## config.mk

```make
export PLATFORM = asap7
export DESIGN_NAME = mips32_mem_arbiter
export DESIGN_NICKNAME = d
export VERILOG_FILES = /design/src/rtl/mips32_mem_arbiter.sv
export SDC_FILE = /design/constraint.sdc
export NUM_CORES = 1
export LEC_CHECK = 0
export BUFFER_PORTS_ARGS = -buffer_cell BUFx4_ASAP7_75t_R
export CAP_MARGIN = 25
export CORE_MARGIN = 1.2
export CORE_UTILIZATION = 25
export CORNER = TC
export CTS_CLUSTER_SIZE = 10
export DETAILED_ROUTE_END_ITERATION = 16
export PLACE_DENSITY_LB_ADDON = 0.08
export SETUP_SLACK_MARGIN = 20.0
export SLEW_MARGIN = 20
export SYNTH_ARGS = -nofsm -noshare
export SYNTH_HDL_FRONTEND = slang
export SYNTH_SLANG_ARGS = --single-unit
```

## constraint.sdc

```tcl
# times in ps, capacitances in fF
create_clock -name clk1 -period 750 [get_ports clk1]
set_input_delay 75 -clock clk1 [delete_from_list [all_inputs] [get_ports clk1]]
set_output_delay 75 -clock clk1 [all_outputs]
set_load 0.5 [all_outputs]
```

## src/rtl/mips32_mem_arbiter.sv

```systemverilog
// -----------------------------------------------------------------------------
// mips32_mem_arbiter
//
// Shares the single-port unified instruction/data memory of the mips_32
// pipeline between the MEM-stage load/store port (d_*), the IF-stage fetch
// port (i_*) and, optionally, a debug/loader port (x_*).
//
// Arbitration is fixed priority data > fetch > debug. A starvation guard lets
// fetch override data once it has been refused STARVE_MAX consecutive
// eligible cycles. Fetch is eligible only while the core is running; debug is
// eligible only while it is halted.
//
// Every handshake (req & gnt in the same cycle) is registered into a memory
// command that is presented on mem_* during the following cycle. Reads carry
// an owner tag, and the owning port sees rvalid/rdata one cycle after the
// strobe, i.e. two cycles after its handshake. Writes complete at handshake
// and never produce rvalid.
//
// Build option:
//   MIPS32_ARB_DBG_PORT_EN  when defined, the x_* debug port exists and is
//                           arbitrated at the lowest priority while halted.
//                           When undefined, the port is absent and only data
//                           and fetch are arbitrated.
//
// Parameters:
//   AW          word-address width
//   STARVE_MAX  refused fetch cycles before fetch beats data (1..15)
//
// Ports:
//   clk1, rst            clock (rising edge), asynchronous active-high reset
//   core_halted          pipeline HALTED flag, selects fetch vs debug
//   d_req/we/addr/wdata  data request; d_gnt, d_rvalid, d_rdata responses
//   i_req/addr           fetch request (read only); i_gnt, i_rvalid, i_rdata
//   x_req/we/addr/wdata  debug request; x_gnt, x_rvalid, x_rdata (option)
//   mem_en/we/addr/wdata registered memory command
//   mem_rdata            memory read data, valid the cycle after a read strobe
// -----------------------------------------------------------------------------
module mips32_mem_arbiter #(
  parameter int AW         = 10,
  parameter int STARVE_MAX = 4
) (
  input  logic          clk1,
  input  logic          rst,
  input  logic          core_halted,
  // data port
  input  logic          d_req,
  input  logic          d_we,
  input  logic [AW-1:0] d_addr,
  input  logic [31:0]   d_wdata,
  output logic          d_gnt,
  output logic          d_rvalid,
  output logic [31:0]   d_rdata,
  // fetch port
  input  logic          i_req,
  input  logic [AW-1:0] i_addr,
  output logic          i_gnt,
  output logic          i_rvalid,
  output logic [31:0]   i_rdata,
`ifdef MIPS32_ARB_DBG_PORT_EN
  // debug/loader port
  input  logic          x_req,
  input  logic          x_we,
  input  logic [AW-1:0] x_addr,
  input  logic [31:0]   x_wdata,
  output logic          x_gnt,
  output logic          x_rvalid,
  output logic [31:0]   x_rdata,
`endif
  // memory side
  output logic          mem_en,
  output logic          mem_we,
  output logic [AW-1:0] mem_addr,
  output logic [31:0]   mem_wdata,
  input  logic [31:0]   mem_rdata
);

  // Port indices double as the owner tag encodings.
  localparam int P_D = 0;
  localparam int P_I = 1;
`ifdef MIPS32_ARB_DBG_PORT_EN
  localparam int P_X   = 2;
  localparam int NPORT = 3;
`else
  localparam int NPORT = 2;
`endif

  localparam logic [3:0] STARVE_LIM = 4'(STARVE_MAX);

  // ---------------------------------------------------------------------------
  // Per-port request views
  // ---------------------------------------------------------------------------
  logic [NPORT-1:0]           elig_vec;
  logic [NPORT-1:0]           we_vec;
  logic [NPORT-1:0][AW-1:0]   addr_vec;
  logic [NPORT-1:0][31:0]     wdata_vec;
  logic [NPORT-1:0]           gnt_vec;
  logic [NPORT-1:0]           rvalid_vec;
  logic [NPORT-1:0][31:0]     rdata_vec;

  assign elig_vec[P_D]  = d_req;
  assign we_vec[P_D]    = d_we;
  assign addr_vec[P_D]  = d_addr;
  assign wdata_vec[P_D] = d_wdata;

  // Fetch is read-only and may only compete while the core is running.
  assign elig_vec[P_I]  = i_req & ~core_halted;
  assign we_vec[P_I]    = 1'b0;
  assign addr_vec[P_I]  = i_addr;
  assign wdata_vec[P_I] = '0;

`ifdef MIPS32_ARB_DBG_PORT_EN
  // Debug may only touch memory while the pipeline is stopped.
  assign elig_vec[P_X]  = x_req & core_halted;
  assign we_vec[P_X]    = x_we;
  assign addr_vec[P_X]  = x_addr;
  assign wdata_vec[P_X] = x_wdata;
`endif

  // ---------------------------------------------------------------------------
  // Starvation counter and arbitration
  // ---------------------------------------------------------------------------
  logic [3:0] starve_cnt_reg;
  logic [3:0] starve_cnt_next;
  logic       fetch_override;
  logic       win_any;
  logic [1:0] win_idx;

  assign fetch_override = elig_vec[P_I] && (starve_cnt_reg == STARVE_LIM);

  always_comb begin
    win_any = 1'b0;
    win_idx = 2'd0;
    // Walk from lowest to highest priority so the highest eligible port is
    // the last one written.
    for (int p = NPORT - 1; p >= 0; p--) begin
      if (elig_vec[p]) begin
        win_any = 1'b1;
        win_idx = 2'(p);
      end
    end
    // A starved fetch beats data; win_any is already set since fetch is
    // eligible whenever the override is active.
    if (fetch_override) begin
      win_idx = 2'(P_I);
    end
    // No grants while the reset is held, so all outputs read 0.
    if (rst) begin
      win_any = 1'b0;
    end
  end

  generate
    for (genvar gi = 0; gi < NPORT; gi++) begin : g_gnt
      assign gnt_vec[gi] = win_any && (win_idx == 2'(gi));
    end
  endgenerate

  always_comb begin
    starve_cnt_next = starve_cnt_reg;
    if (!i_req || gnt_vec[P_I]) begin
      starve_cnt_next = 4'd0;
    end else if (elig_vec[P_I] && (starve_cnt_reg != STARVE_LIM)) begin
      starve_cnt_next = starve_cnt_reg + 4'd1;
    end
    // i_req held while halted (not eligible) keeps the count where it is.
  end

  always_ff @(posedge clk1 or posedge rst) begin
    if (rst) begin
      starve_cnt_reg <= 4'd0;
    end else begin
      starve_cnt_reg <= starve_cnt_next;
    end
  end

  // ---------------------------------------------------------------------------
  // Winner's command fields
  // ---------------------------------------------------------------------------
  logic          sel_we;
  logic [AW-1:0] sel_addr;
  logic [31:0]   sel_wdata;

  always_comb begin
    sel_we    = 1'b0;
    sel_addr  = '0;
    sel_wdata = '0;
    for (int p = 0; p < NPORT; p++) begin
      if (win_idx == 2'(p)) begin
        sel_we    = we_vec[p];
        sel_addr  = addr_vec[p];
        sel_wdata = wdata_vec[p];
      end
    end
  end

  // ---------------------------------------------------------------------------
  // Command stage: one registered memory access per handshake
  // ---------------------------------------------------------------------------
  logic          mem_en_reg;
  logic          mem_we_reg;
  logic [AW-1:0] mem_addr_reg;
  logic [31:0]   mem_wdata_reg;
  logic [1:0]    tag_reg;
  logic          tag_valid_reg;

  always_ff @(posedge clk1 or posedge rst) begin
    if (rst) begin
      mem_en_reg    <= 1'b0;
      mem_we_reg    <= 1'b0;
      mem_addr_reg  <= '0;
      mem_wdata_reg <= '0;
      tag_reg       <= 2'd0;
      tag_valid_reg <= 1'b0;
    end else if (win_any) begin
      mem_en_reg    <= 1'b1;
      mem_we_reg    <= sel_we;
      mem_addr_reg  <= sel_addr;
      mem_wdata_reg <= sel_wdata;
      tag_reg       <= win_idx;
      // Only reads expect anything back.
      tag_valid_reg <= ~sel_we;
    end else begin
      // Address and write data hold; only the strobes drop.
      mem_en_reg    <= 1'b0;
      mem_we_reg    <= 1'b0;
      tag_valid_reg <= 1'b0;
    end
  end

  assign mem_en    = mem_en_reg;
  assign mem_we    = mem_we_reg;
  assign mem_addr  = mem_addr_reg;
  assign mem_wdata = mem_wdata_reg;

  // ---------------------------------------------------------------------------
  // Response stage: the memory answers during the cycle after the strobe, so
  // the tag is carried one more cycle and mem_rdata is steered straight to the
  // owner. Non-owners keep showing their last returned word.
  // ---------------------------------------------------------------------------
  logic       rsp_valid_reg;
  logic [1:0] rsp_tag_reg;

  always_ff @(posedge clk1 or posedge rst) begin
    if (rst) begin
      rsp_valid_reg <= 1'b0;
      rsp_tag_reg   <= 2'd0;
    end else begin
      rsp_valid_reg <= mem_en_reg & tag_valid_reg;
      rsp_tag_reg   <= tag_reg;
    end
  end

  generate
    for (genvar gi = 0; gi < NPORT; gi++) begin : g_rsp
      logic [31:0] rdata_hold_reg;

      assign rvalid_vec[gi] = rsp_valid_reg && (rsp_tag_reg == 2'(gi));
      assign rdata_vec[gi]  = rvalid_vec[gi] ? mem_rdata : rdata_hold_reg;

      always_ff @(posedge clk1 or posedge rst) begin
        if (rst) begin
          rdata_hold_reg <= '0;
        end else if (rvalid_vec[gi]) begin
          rdata_hold_reg <= mem_rdata;
        end
      end
    end
  endgenerate

  // ---------------------------------------------------------------------------
  // Port outputs
  // ---------------------------------------------------------------------------
  assign d_gnt    = gnt_vec[P_D];
  assign d_rvalid = rvalid_vec[P_D];
  assign d_rdata  = rdata_vec[P_D];

  assign i_gnt    = gnt_vec[P_I];
  assign i_rvalid = rvalid_vec[P_I];
  assign i_rdata  = rdata_vec[P_I];

`ifdef MIPS32_ARB_DBG_PORT_EN
  assign x_gnt    = gnt_vec[P_X];
  assign x_rvalid = rvalid_vec[P_X];
  assign x_rdata  = rdata_vec[P_X];
`endif

endmodule
```

==> results of run 1 <==
worst max-delay path: cells and delay by family, from the launching register on:
kind / cells / cell delay [ps]
buffers and inverters: 3 / 121
flip-flops: 1 / 67
AND/OR/NAND/NOR: 2 / 51
AO/OA/AOI/OAI: 1 / 32
layout make-up:
class                           instances  area share
Inverter                               56      0.0243
Sequential cell                       116       0.422
Clock buffer                           22      0.0383
Timing Repair Buffer                  204       0.199
Tie cell                              116      0.0487
Multi-Input combinational cell        230       0.224
Clock inverter                         10     0.00853
Tap cell                              124      0.0347
worst paths after layout:
| kind | start | to | slack, ps | depth (start not counted) |
|---|---|---|---|---|
| worst max register to register | rsp_valid_reg | g_rsp[0].rdata_hold_reg[7] | 463 | 5 |
| min in group asynchronous | rst | mem_wdata[4] | 32 | 2 |
| max in group asynchronous | rst | g_rsp[0].rdata_hold_reg[6] | 508 | 3 |
| worst min register to register | tag_reg[0] | rsp_tag_reg[0] | 52 | 1 |
| worst max-delay path | rsp_valid_reg | d_rdata[7] | 286 | 6 |
| worst min-delay path | d_we | tag_valid_reg | 9 | 2 |
metrics by stage:
step	util	area, sq um
2_1_floorplan	-	77.3
4_1_cts	0.367	104
3_3_place_gp	0.350	99.3
5_1_grt	0.367	104
3_5_place_dp	0.350	99.3
6_report	0.367	104
cell usage in the layout, fill, tap and decap left out:
master,Yosys,routed
OR5x1,1,1
OA222x2,10,10
OA211x2,3,3
OAI21x1,1,1
NAND2x1,1,1
OR3x1,3,3
AND2x2,2,2
AO33x2,1,1
BUFx2,21,3
INVx5,0,5
DFFASRHQNx1,116,116
XOR2x2,1,1
AO22x1,3,3
NAND2x2,1,1
BUFx3,4,3
INVx3,0,4
OR4x1,2,2
BUFx4,0,202
AO21x1,65,65
INVx1,53,52
BUFx10,0,18
AO21x2,2,2
INVx2,3,3
XNOR2x1,1,1
AOI21x1,1,1
INVx4,0,2
AND3x1,35,35
AO22x2,29,29
TIEHIx1,1,116
NOR2x1,65,65
OA21x2,3,3
logic make-up (layout without fill, tap and decap cells):
group	after synthesis	after routing
compound gates	118	118
flops	116	116
simple gates	110	110
buf+inv	85	292
xor+xnor	2	2
other cells	1	116
power breakdown:
part           internal [W]  total (W)  leakage (nW)  switching (W)
Sequential         0.000203   0.000219          19.4      0.0000158
Combinational      0.000112   0.000177          46.7      0.0000652
Clock              0.000114   0.000197          6.90      0.0000825
per-layer routing:
| layer | wire, um | share of wire | up-vias | track usage |
|---|---|---|---|---|
| M5 | 103 | 0.056 | 0 | 0.0244 |
| M3 | 810 | 0.44 | 338 | 0.107 |
| M1 | - | - | 1952 | - |
| M2 | 738 | 0.40 | 2948 | 0.127 |
| M6 | 0 | 0 | 0 | 0 |
| M7 | 0 | 0 | - | 0 |
| M4 | 179 | 0.098 | 104 | 0.0338 |
==> impl_metrics.csv, run 1 <==
group,metric,value,unit
final_layout,multi_input_area,23.4,sq um
timing,worst_pin_slew,234,ps
final_layout,final_cells,878,
timing,finalHoldViolCount,0,
drt,ant_nets,0,
clocking,cts_sinks,116,
die,start_util,0.255,
flow_run,timing.max_cap.violations,0,
drt,drc,0,
yosys,synth.distinct_cells,28,
global_routing,grt_pass1_vias,5064,
final_layout,fillCellCount,1409,
final_layout,diodes,0,
clocking,cts_setup_buffers,0,
drt,first_pass_iters,2,
yosys,seq_area_frac_synth,0.608,
yosys,synthCells,432,
clocking,clockBufferDepth,2,
yosys,synth_top_area_cell,"DFFASRHQNx1",
yosys,synth_xor_xnor_area_share,0.00464,
clocking,numCtsBuffers,17,
placement,post-dp-hpwl,1.33,mm
timing,setup_ws,286,ps
drt,drt-wirelength-per-cell,2.09,um
yosys,yosys.area.top_type_share,0.608,
yosys,synthTopCellsByArea,"DFFASRHQNx1 (61%), AO21x1 (7.9%), NOR2x1 (7.9%), AO22x2 (5.8%), AND3x1 (4.2%)",
critical_path,crit_chain,"INVx1 > AND2x2 > BUFx3 > NOR2x1 > AO21x1 > BUFx4",
final_layout,regArea,44.0,sq um
yosys,netlist_area,72.3,sq um
timing,setup_viol,0,
yosys,synth.avg_cell_area,0.167,sq um
power,p_per_area,5690,nW/um^2
placement,place.gp.congestion,0.529,
placement,io_buffers,201,
power,finalPower,0.000594,W
clocking,cts_tree,"done",
timing,fmax,2160,MHz
worst_hold_path,hp-class,"in2reg",
power,ir_worst_vdd,1170,uV
yosys,ys.flop_type,"DFFASRHQNx1",
run_status,status,"finished clean",
die,dieArea,377,sq um
critical_path,crit_path_end_kind,"primary output",
global_routing,grtUsageTotal,0.0590,
drt,viasPerCell,6.08,
die,rows,62,
global_routing,grt_pass1_wl,2.84,mm
global_routing,overflow,0,
clocking,cts_max_level,4,
final_layout,drive_gt1_frac,0.387,
final_layout,largest_reg_flops,64,
yosys,synth.most_common_cell,"DFFASRHQNx1",
placement,place_ws,339,ps
yosys,async_reset_ff_frac,1.00,
drt,first_iter_violations,143,
clocking,clockRootBuffer,"BUFx4",
drt,routed_wl,1.83,mm
critical_path,worstSetupStartpointType,"flip-flop",
clocking,clock_latency,82,ps
clocking,cts-hold-fix-buffers,0,
power,p_leak,73.0,nW
critical_path,critPathRequiredTime,675,ps
drt,vias,5342,
timing,rsz0062_at_grt,"no",
yosys,synthSimpleGateAreaFrac,0.135,
yosys,synth_warnings,1,
timing,slew_violations,0,
final_layout,syn2layout_area_growth,44.1,%
critical_path,critical_path_arrival,389,ps
final_layout,final_nets,831,
die,ioPinCount,202,
critical_path,cp_max_fo,65,
yosys,synth_compound_area_frac,0.184,
timing,max_slew_margin,0.267,
die,dieWidth,19.4,um
critical_path,cpMaxStageDelayCell,"BUFx3",
die,die_h,19.4,um
yosys,ys_top_cells_by_count,"DFFASRHQNx1 (116), AO21x1 (65), NOR2x1 (65)",
timing,fin_crit_sh,0.619,
clocking,cts.repair.resized,0,
timing,fin_skew,4.72,ps
global_routing,grt_max_degree,82,
timing,period_minus_slack,464,ps
clocking,clk_pin_slew,14,ps
placement,dp.cells,846,
yosys,synth_comb_area_leader,"compound AO/OA/AOI/OAI gates",
timing,fin_setup_tns,0,ps
critical_path,cpPeakStageDelay,79,ps
critical_path,path_class,"reg2out",
timing,timing.hold.ws,9.12,ps
yosys,synthAdderAreaFrac,0,
yosys,synth_seq_cells,116,
die,core_area,284,sq um
Power figures use the tool's default switching activity.
==> run 2: changes to the inputs <==
==> constraint.sdc (replaced) <==
# times in ps, capacitances in fF
create_clock -name clk1 -period 410 [get_ports clk1]
set_input_delay 41 -clock clk1 [delete_from_list [all_inputs] [get_ports clk1]]
set_output_delay 41 -clock clk1 [all_outputs]
set_load 0.5 [all_outputs]
==> run 2 against run 1 <==
- flip-flop and latch count unchanged
- non-clock buffer count grew 93
- power grew 88%
- final area grew 7.1%
- register-to-register slack worse by 330 ps
- worst setup slack worse by 250 ps
- clock power rose by 90%
- via count up 8.0%
- global-route usage increased by 0.20 points
- core utilization rose by 2.6 points
- die area stayed put
- clock-buffer cell count shrank 2
- largest cell class unchanged
==> impl_metrics.csv, run 2 (same netlist as run 1, synthesis figures left out) <==
group,metric,value,unit
die,rows,62,
critical_path,cpMaxStageDelayCell,"DFFASRHQNx1",
placement,post-dp-hpwl,1.35,mm
timing,setup_viol,0,
clocking,clk_pin_slew,16,ps
final_layout,final_common_cell,"BUFx4",
final_layout,largest_reg_flops,64,
final_layout,regArea,44.0,sq um
critical_path,crit_chain,"NOR2x1 > BUFx6f > NOR2x1 > AO21x1 > BUFx4",
die,dieWidth,19.4,um
timing,fin_setup_tns,0,ps
final_layout,fillCellCount,1409,
critical_path,cp_max_fo,64,
drt,drc,0,
final_layout,fin_area,112,sq um
power,finalPower,0.00112,W
critical_path,critPathRequiredTime,369,ps
global_routing,grtUsageTotal,0.0609,
timing,fmax,2680,MHz
critical_path,crit_family,"flip-flops",
timing,fin_skew,5.05,ps
final_layout,drive_gt1_frac,0.455,
run_status,status,"finished clean",
global_routing,grt_pass1_wl,2.95,mm
critical_path,critical_path_arrival,333,ps
die,start_util,0.255,
die,core_area,284,sq um
clocking,clockRootBuffer,"BUFx4",
final_layout,syn2layout_area_growth,54.3,%
final_layout,multi_input_area,23.4,sq um
drt,vias,5769,
global_routing,grt_max_degree,72,
critical_path,worstSetupStartpointType,"flip-flop",
drt,drt-wirelength-per-cell,1.93,um
die,ioPinCount,202,
final_layout,diodes,0,
power,p_per_area,10000,nW/um^2
final_layout,final_nets,924,
critical_path,cp.buffers_inverters,2,
placement,place.gp.congestion,0.530,
final_layout,layout_common_cells,"BUFx4 (202), DFFASRHQNx1 (116), TIEHIx1 (116)",
drt,routed_wl,1.87,mm
timing,max_slew_margin,0.530,
placement,io_buffers,201,
clocking,clockBufferDepth,2,
critical_path,path_class,"reg2out",
global_routing,grt_pass1_vias,5549,
timing,slew_violations,0,
drt,ant_nets,0,
power,ir_worst_vdd,2320,uV
critical_path,crit_top_cell,"NOR2x1",
clocking,cts_max_level,4,
timing,rsz0062_at_grt,"no",
die,dieArea,377,sq um
clocking,cts_setup_buffers,0,
timing,finalHoldViolCount,0,
drt,viasPerCell,5.94,
power,p_leak,80.8,nW
drt,first_iter_violations,117,
timing,worst_pin_slew,150,ps
global_routing,overflow,0,
timing,fin_crit_sh,0.911,
critical_path,crit_path_end_kind,"primary output",
worst_hold_path,hp-class,"in2async",
drt,first_pass_iters,2,
clocking,clock_latency,83,ps
clocking,cts_sinks,116,
critical_path,cpPeakStageDelay,70,ps
timing,period_minus_slack,374,ps
flow_run,timing.max_cap.violations,0,
clocking,numCtsBuffers,17,
clocking,cts_tree,"done",
placement,place_area,99.8,sq um
die,die_h,19.4,um
==> run 2: cell types whose count changed in the layout (fill, tap and decap cells not counted), sizes merged <==
cell / previous run / this run
BUF: 226 / 317
INV: 66 / 68
==> run 2: metal layers <==
layer | GRT usage | wire (um) | vias up
M4 | 0.0319 | 173 | 106
M1 | - | - | 2139
M5 | 0.0257 | 105 | 0
M7 | 0 | 0 | -
M3 | 0.111 | 849 | 337
M2 | 0.133 | 742 | 3187
M6 | 0 | 0 | 0
==> run 2: final timing paths <==
| kind | start | end | slack, ps | depth (start not counted) |
|---|---|---|---|---|
| setup / recovery | rsp_tag_reg[0] | i_rdata[6] | 36 | 5 |
| min in group clk1 | mem_rdata[18] | g_rsp[0].rdata_hold_reg[18] | 6 | 3 |
| max in group asynchronous | rst | g_rsp[1].rdata_hold_reg[0] | 261 | 4 |
| hold / removal | rst | mem_wdata[25] | 4 | 3 |
| setup reg to reg | starve_cnt_reg[0] | mem_addr[3] | 134 | 5 |
| hold reg to reg | tag_reg[0] | rsp_tag_reg[0] | 50 | 1 |
==> run 2: stage by stage <==
stage	utilization	setup slack [ps]	instances	hold slack [ps]
detailed placement	0.352	94.8	849	50.0
floorplan	-	27.1	547	37.4
finish	0.393	36.4	971	4.46
global route	0.393	21.7	971	0.835
global placement	0.352	102	849	51.0
CTS	0.392	20.2	970	0.388
==> run 2: cell type report <==
| cell class | instances | area share |
|---|---|---|
| clock buffers | 20 | 0.0354 |
| clock inverters | 12 | 0.0105 |
| inverters | 56 | 0.0227 |
| multi-input cells | 230 | 0.210 |
| flip-flops and latches | 116 | 0.394 |
| well taps | 124 | 0.0324 |
| tie cells | 116 | 0.0455 |
| repair buffers | 297 | 0.249 |
==> run 2: tightest hold or removal path, stage by stage <==
cell	delay, ps
BUFx2	15
BUFx4	27
INVx4	33
==> run 2: timing repair <==
item	CTS	global route
endpoints found under the setup margin	0	25
resized for setup	0	2
endpoints found under the hold margin	133	3
hold buffers	89	1
==> run 2: where the power goes <==
group	internal, W	switching [W]	leakage (nW)
logic	0.000219	0.000124	54.1
clock network	0.000215	0.000159	7.32
registers	0.000372	0.0000297	19.4
total	0.000806	0.000312	80.8
==> run 3: changes to the inputs <==
--- a/config.mk
+++ b/config.mk
@@ -7,14 +7,12 @@
 export LEC_CHECK = 0
 export BUFFER_PORTS_ARGS = -buffer_cell BUFx4_ASAP7_75t_R
 export CAP_MARGIN = 25
-export CORE_MARGIN = 1.2
 export CORE_UTILIZATION = 25
 export CORNER = TC
 export CTS_CLUSTER_SIZE = 10
 export DETAILED_ROUTE_END_ITERATION = 16
 export PLACE_DENSITY_LB_ADDON = 0.08
 export SETUP_SLACK_MARGIN = 20.0
-export SLEW_MARGIN = 20
 export SYNTH_ARGS = -nofsm -noshare
 export SYNTH_HDL_FRONTEND = slang
 export SYNTH_SLANG_ARGS = --single-unit
==> run 3 against run 2 <==
- critical path depth is 1 higher
- die area is 4.1% lower
- clock skew is 0.56 ps lower
- sequential power hardly changed
- power is 0.79% lower
- core utilization stayed put
- final cell count is 0.21% lower
- worst setup slack better by 3.3 ps
- clock-buffer cell count is 3 higher
- non-clock buffer count stayed put
- clock power is 2% lower
- global-route usage is 0.17 points higher
- critical path type unchanged
==> impl_metrics.csv, run 3 (same netlist as run 1, synthesis figures left out) <==
group,metric,value,unit
power,p_per_area,9940,nW/um^2
critical_path,crit_path_end_kind,"primary output",
power,p_comb_frac,0.309,
die,dieWidth,19.0,um
clocking,cts_tree,"done",
critical_path,cpMaxStageDelayCell,"DFFASRHQNx1",
final_layout,fillCellCount,1392,
timing,fmax,2700,MHz
die,ioPinCount,202,
drt,first_iter_violations,139,
timing,fin_setup_tns,0,ps
clocking,cts_setup_buffers,0,
global_routing,grt_pass1_wl,2.89,mm
power,power.internal,0.000816,W
placement,io_buffers,201,
power,ir_worst_vdd,2540,uV
clocking,cts.repair.resized,0,
global_routing,grt_max_degree,80,
flow_run,timing.max_cap.violations,0,
clocking,cts_max_level,4,
final_layout,postLayoutCoreUtil,0.393,
final_layout,final_nets,924,
timing,finalHoldViolCount,0,
final_layout,layout_common_cells,"BUFx4 (202), DFFASRHQNx1 (116), TIEHIx1 (116)",
timing,setup_viol,0,
clocking,clk_pin_slew,16,ps
drt,vias,5699,
critical_path,cp_max_fo,33,
clocking,clock_latency,81,ps
critical_path,cpPeakStageDelay,68,ps
global_routing,overflow,0,
timing,fin_crit_sh,0.903,
clocking,numCtsBuffers,17,
timing,rsz0062_at_grt,"no",
timing,slew_violations,0,
final_layout,final_common_cell,"BUFx4",
clocking,clockRootBuffer,"BUFx4",
placement,place.gp.congestion,0.528,
final_layout,drive_gt1_frac,0.453,
die,die_h,19.0,um
die,rows,62,
timing,period_minus_slack,370,ps
drt,viasPerCell,5.88,
critical_path,cp.buffers_inverters,3,
worst_hold_path,hp-class,"in2reg",
critical_path,path_class,"reg2out",
power,sw_frac_of_total,0.265,
critical_path,critical_path_arrival,329,ps
power,p_leak,80.8,nW
run_status,status,"finished clean",
power,switchingPower,0.000294,W
drt,drc,0,
drt,ant_nets,0,
final_layout,syn2layout_area_growth,54.3,%
power,pwr-share-clk,0.329,
timing,fin_skew,4.50,ps
die,start_util,0.255,
clocking,cts_sinks,116,
final_layout,diodes,0,
clocking,clockBufferDepth,2,
timing,timing.hold.ws,7.79,ps
final_layout,largest_reg_flops,64,
die,core_area,284,sq um
timing,worst_pin_slew,168,ps
critical_path,worstSetupStartpointType,"flip-flop",
drt,routed_wl,1.83,mm
placement,post-dp-hpwl,1.28,mm
critical_path,crit_chain,"INVx1 > AND2x2 > BUFx6f > NOR2x1 > AO21x1 > BUFx4",
critical_path,crit_family,"buffers and inverters",
timing,max_slew_margin,0.474,
global_routing,grt_pass1_vias,5578,
global_routing,grtUsageTotal,0.0627,
drt,first_pass_iters,4,
drt,drt-wirelength-per-cell,1.89,um
power,sequentialPowerShare,0.362,
die,dieArea,361,sq um
critical_path,critPathRequiredTime,369,ps
[run 3: cell types whose count changed in the layout (fill, tap and decap cells not counted), sizes merged]
cell	previous run	this run
BUF	317	320
INV	68	63
[run 3: repair_timing]
action,CTS,global route
hold buffers,87,2
setup endpoints to repair,0,0
endpoints found under the hold margin,108,2
[run 3: area by class of cell]
cell class	instances	area [sq um]	area share
Sequential cell	116	44.0	0.394
Tap cell	124	3.62	0.0324
Multi-Input combinational cell	230	23.4	0.209
Timing Repair Buffer	297	28.1	0.252
Clock inverter	7	0.554	0.00497
Tie cell	116	5.07	0.0455
Clock buffer	23	4.37	0.0392
Inverter	56	2.54	0.0227
[run 3: worst paths after layout]
| path | startpoint | end | slack, ps | depth (start not counted) |
|---|---|---|---|---|
| hold / removal | mem_rdata[29] | g_rsp[1].rdata_hold_reg[29] | 8 | 3 |
| hold reg to reg | tag_reg[0] | rsp_tag_reg[0] | 50 | 1 |
| setup / recovery | rsp_valid_reg | d_rdata[5] | 40 | 6 |
| max in group asynchronous | rst | g_rsp[0].rdata_hold_reg[10] | 287 | 5 |
| min in group asynchronous | rst | mem_wdata[25] | 14 | 4 |
| setup reg to reg | starve_cnt_reg[0] | mem_addr[2] | 135 | 5 |
[run 3: through the flow]
step | cell area (sq um) | std cells | total power (W) | worst slack [ps]
after floorplan | 77.3 | 547 | 0.000564 | 27.1
after global placement | 99.8 | 849 | 0.000735 | 128
after detailed placement | 99.8 | 849 | 0.000736 | 124
after CTS | 111 | 966 | 0.00112 | 35.1
after global routing | 112 | 969 | 0.00115 | 25.1
final | 112 | 969 | 0.00111 | 39.7
[run 3: tightest hold or removal path, cell delays in order]
cell    delay [ps]
BUFx2           15
BUFx4           24
AO21x1          23
[run 3: power groups by stage]
| stage | clock, W | combinational (W) | sequential [W] |
|---|---|---|---|
| after global placement | 0 | 0.000327 | 0.000408 |
| after global routing | 0.000384 | 0.000362 | 0.000405 |
| after CTS | 0.000373 | 0.000346 | 0.000403 |
| after floorplan | 0 | 0.000158 | 0.000406 |
| after detailed placement | 0 | 0.000328 | 0.000408 |
| final | 0.000365 | 0.000342 | 0.000402 |
[run 3: routing by layer]
layer,up-vias,wire (um),GRT usage
M7,-,0,0
M6,0,0,0
M5,0,105,0.0273
M4,105,157,0.0292
M3,334,826,0.114
M2,3123,742,0.140
M1,2137,-,-
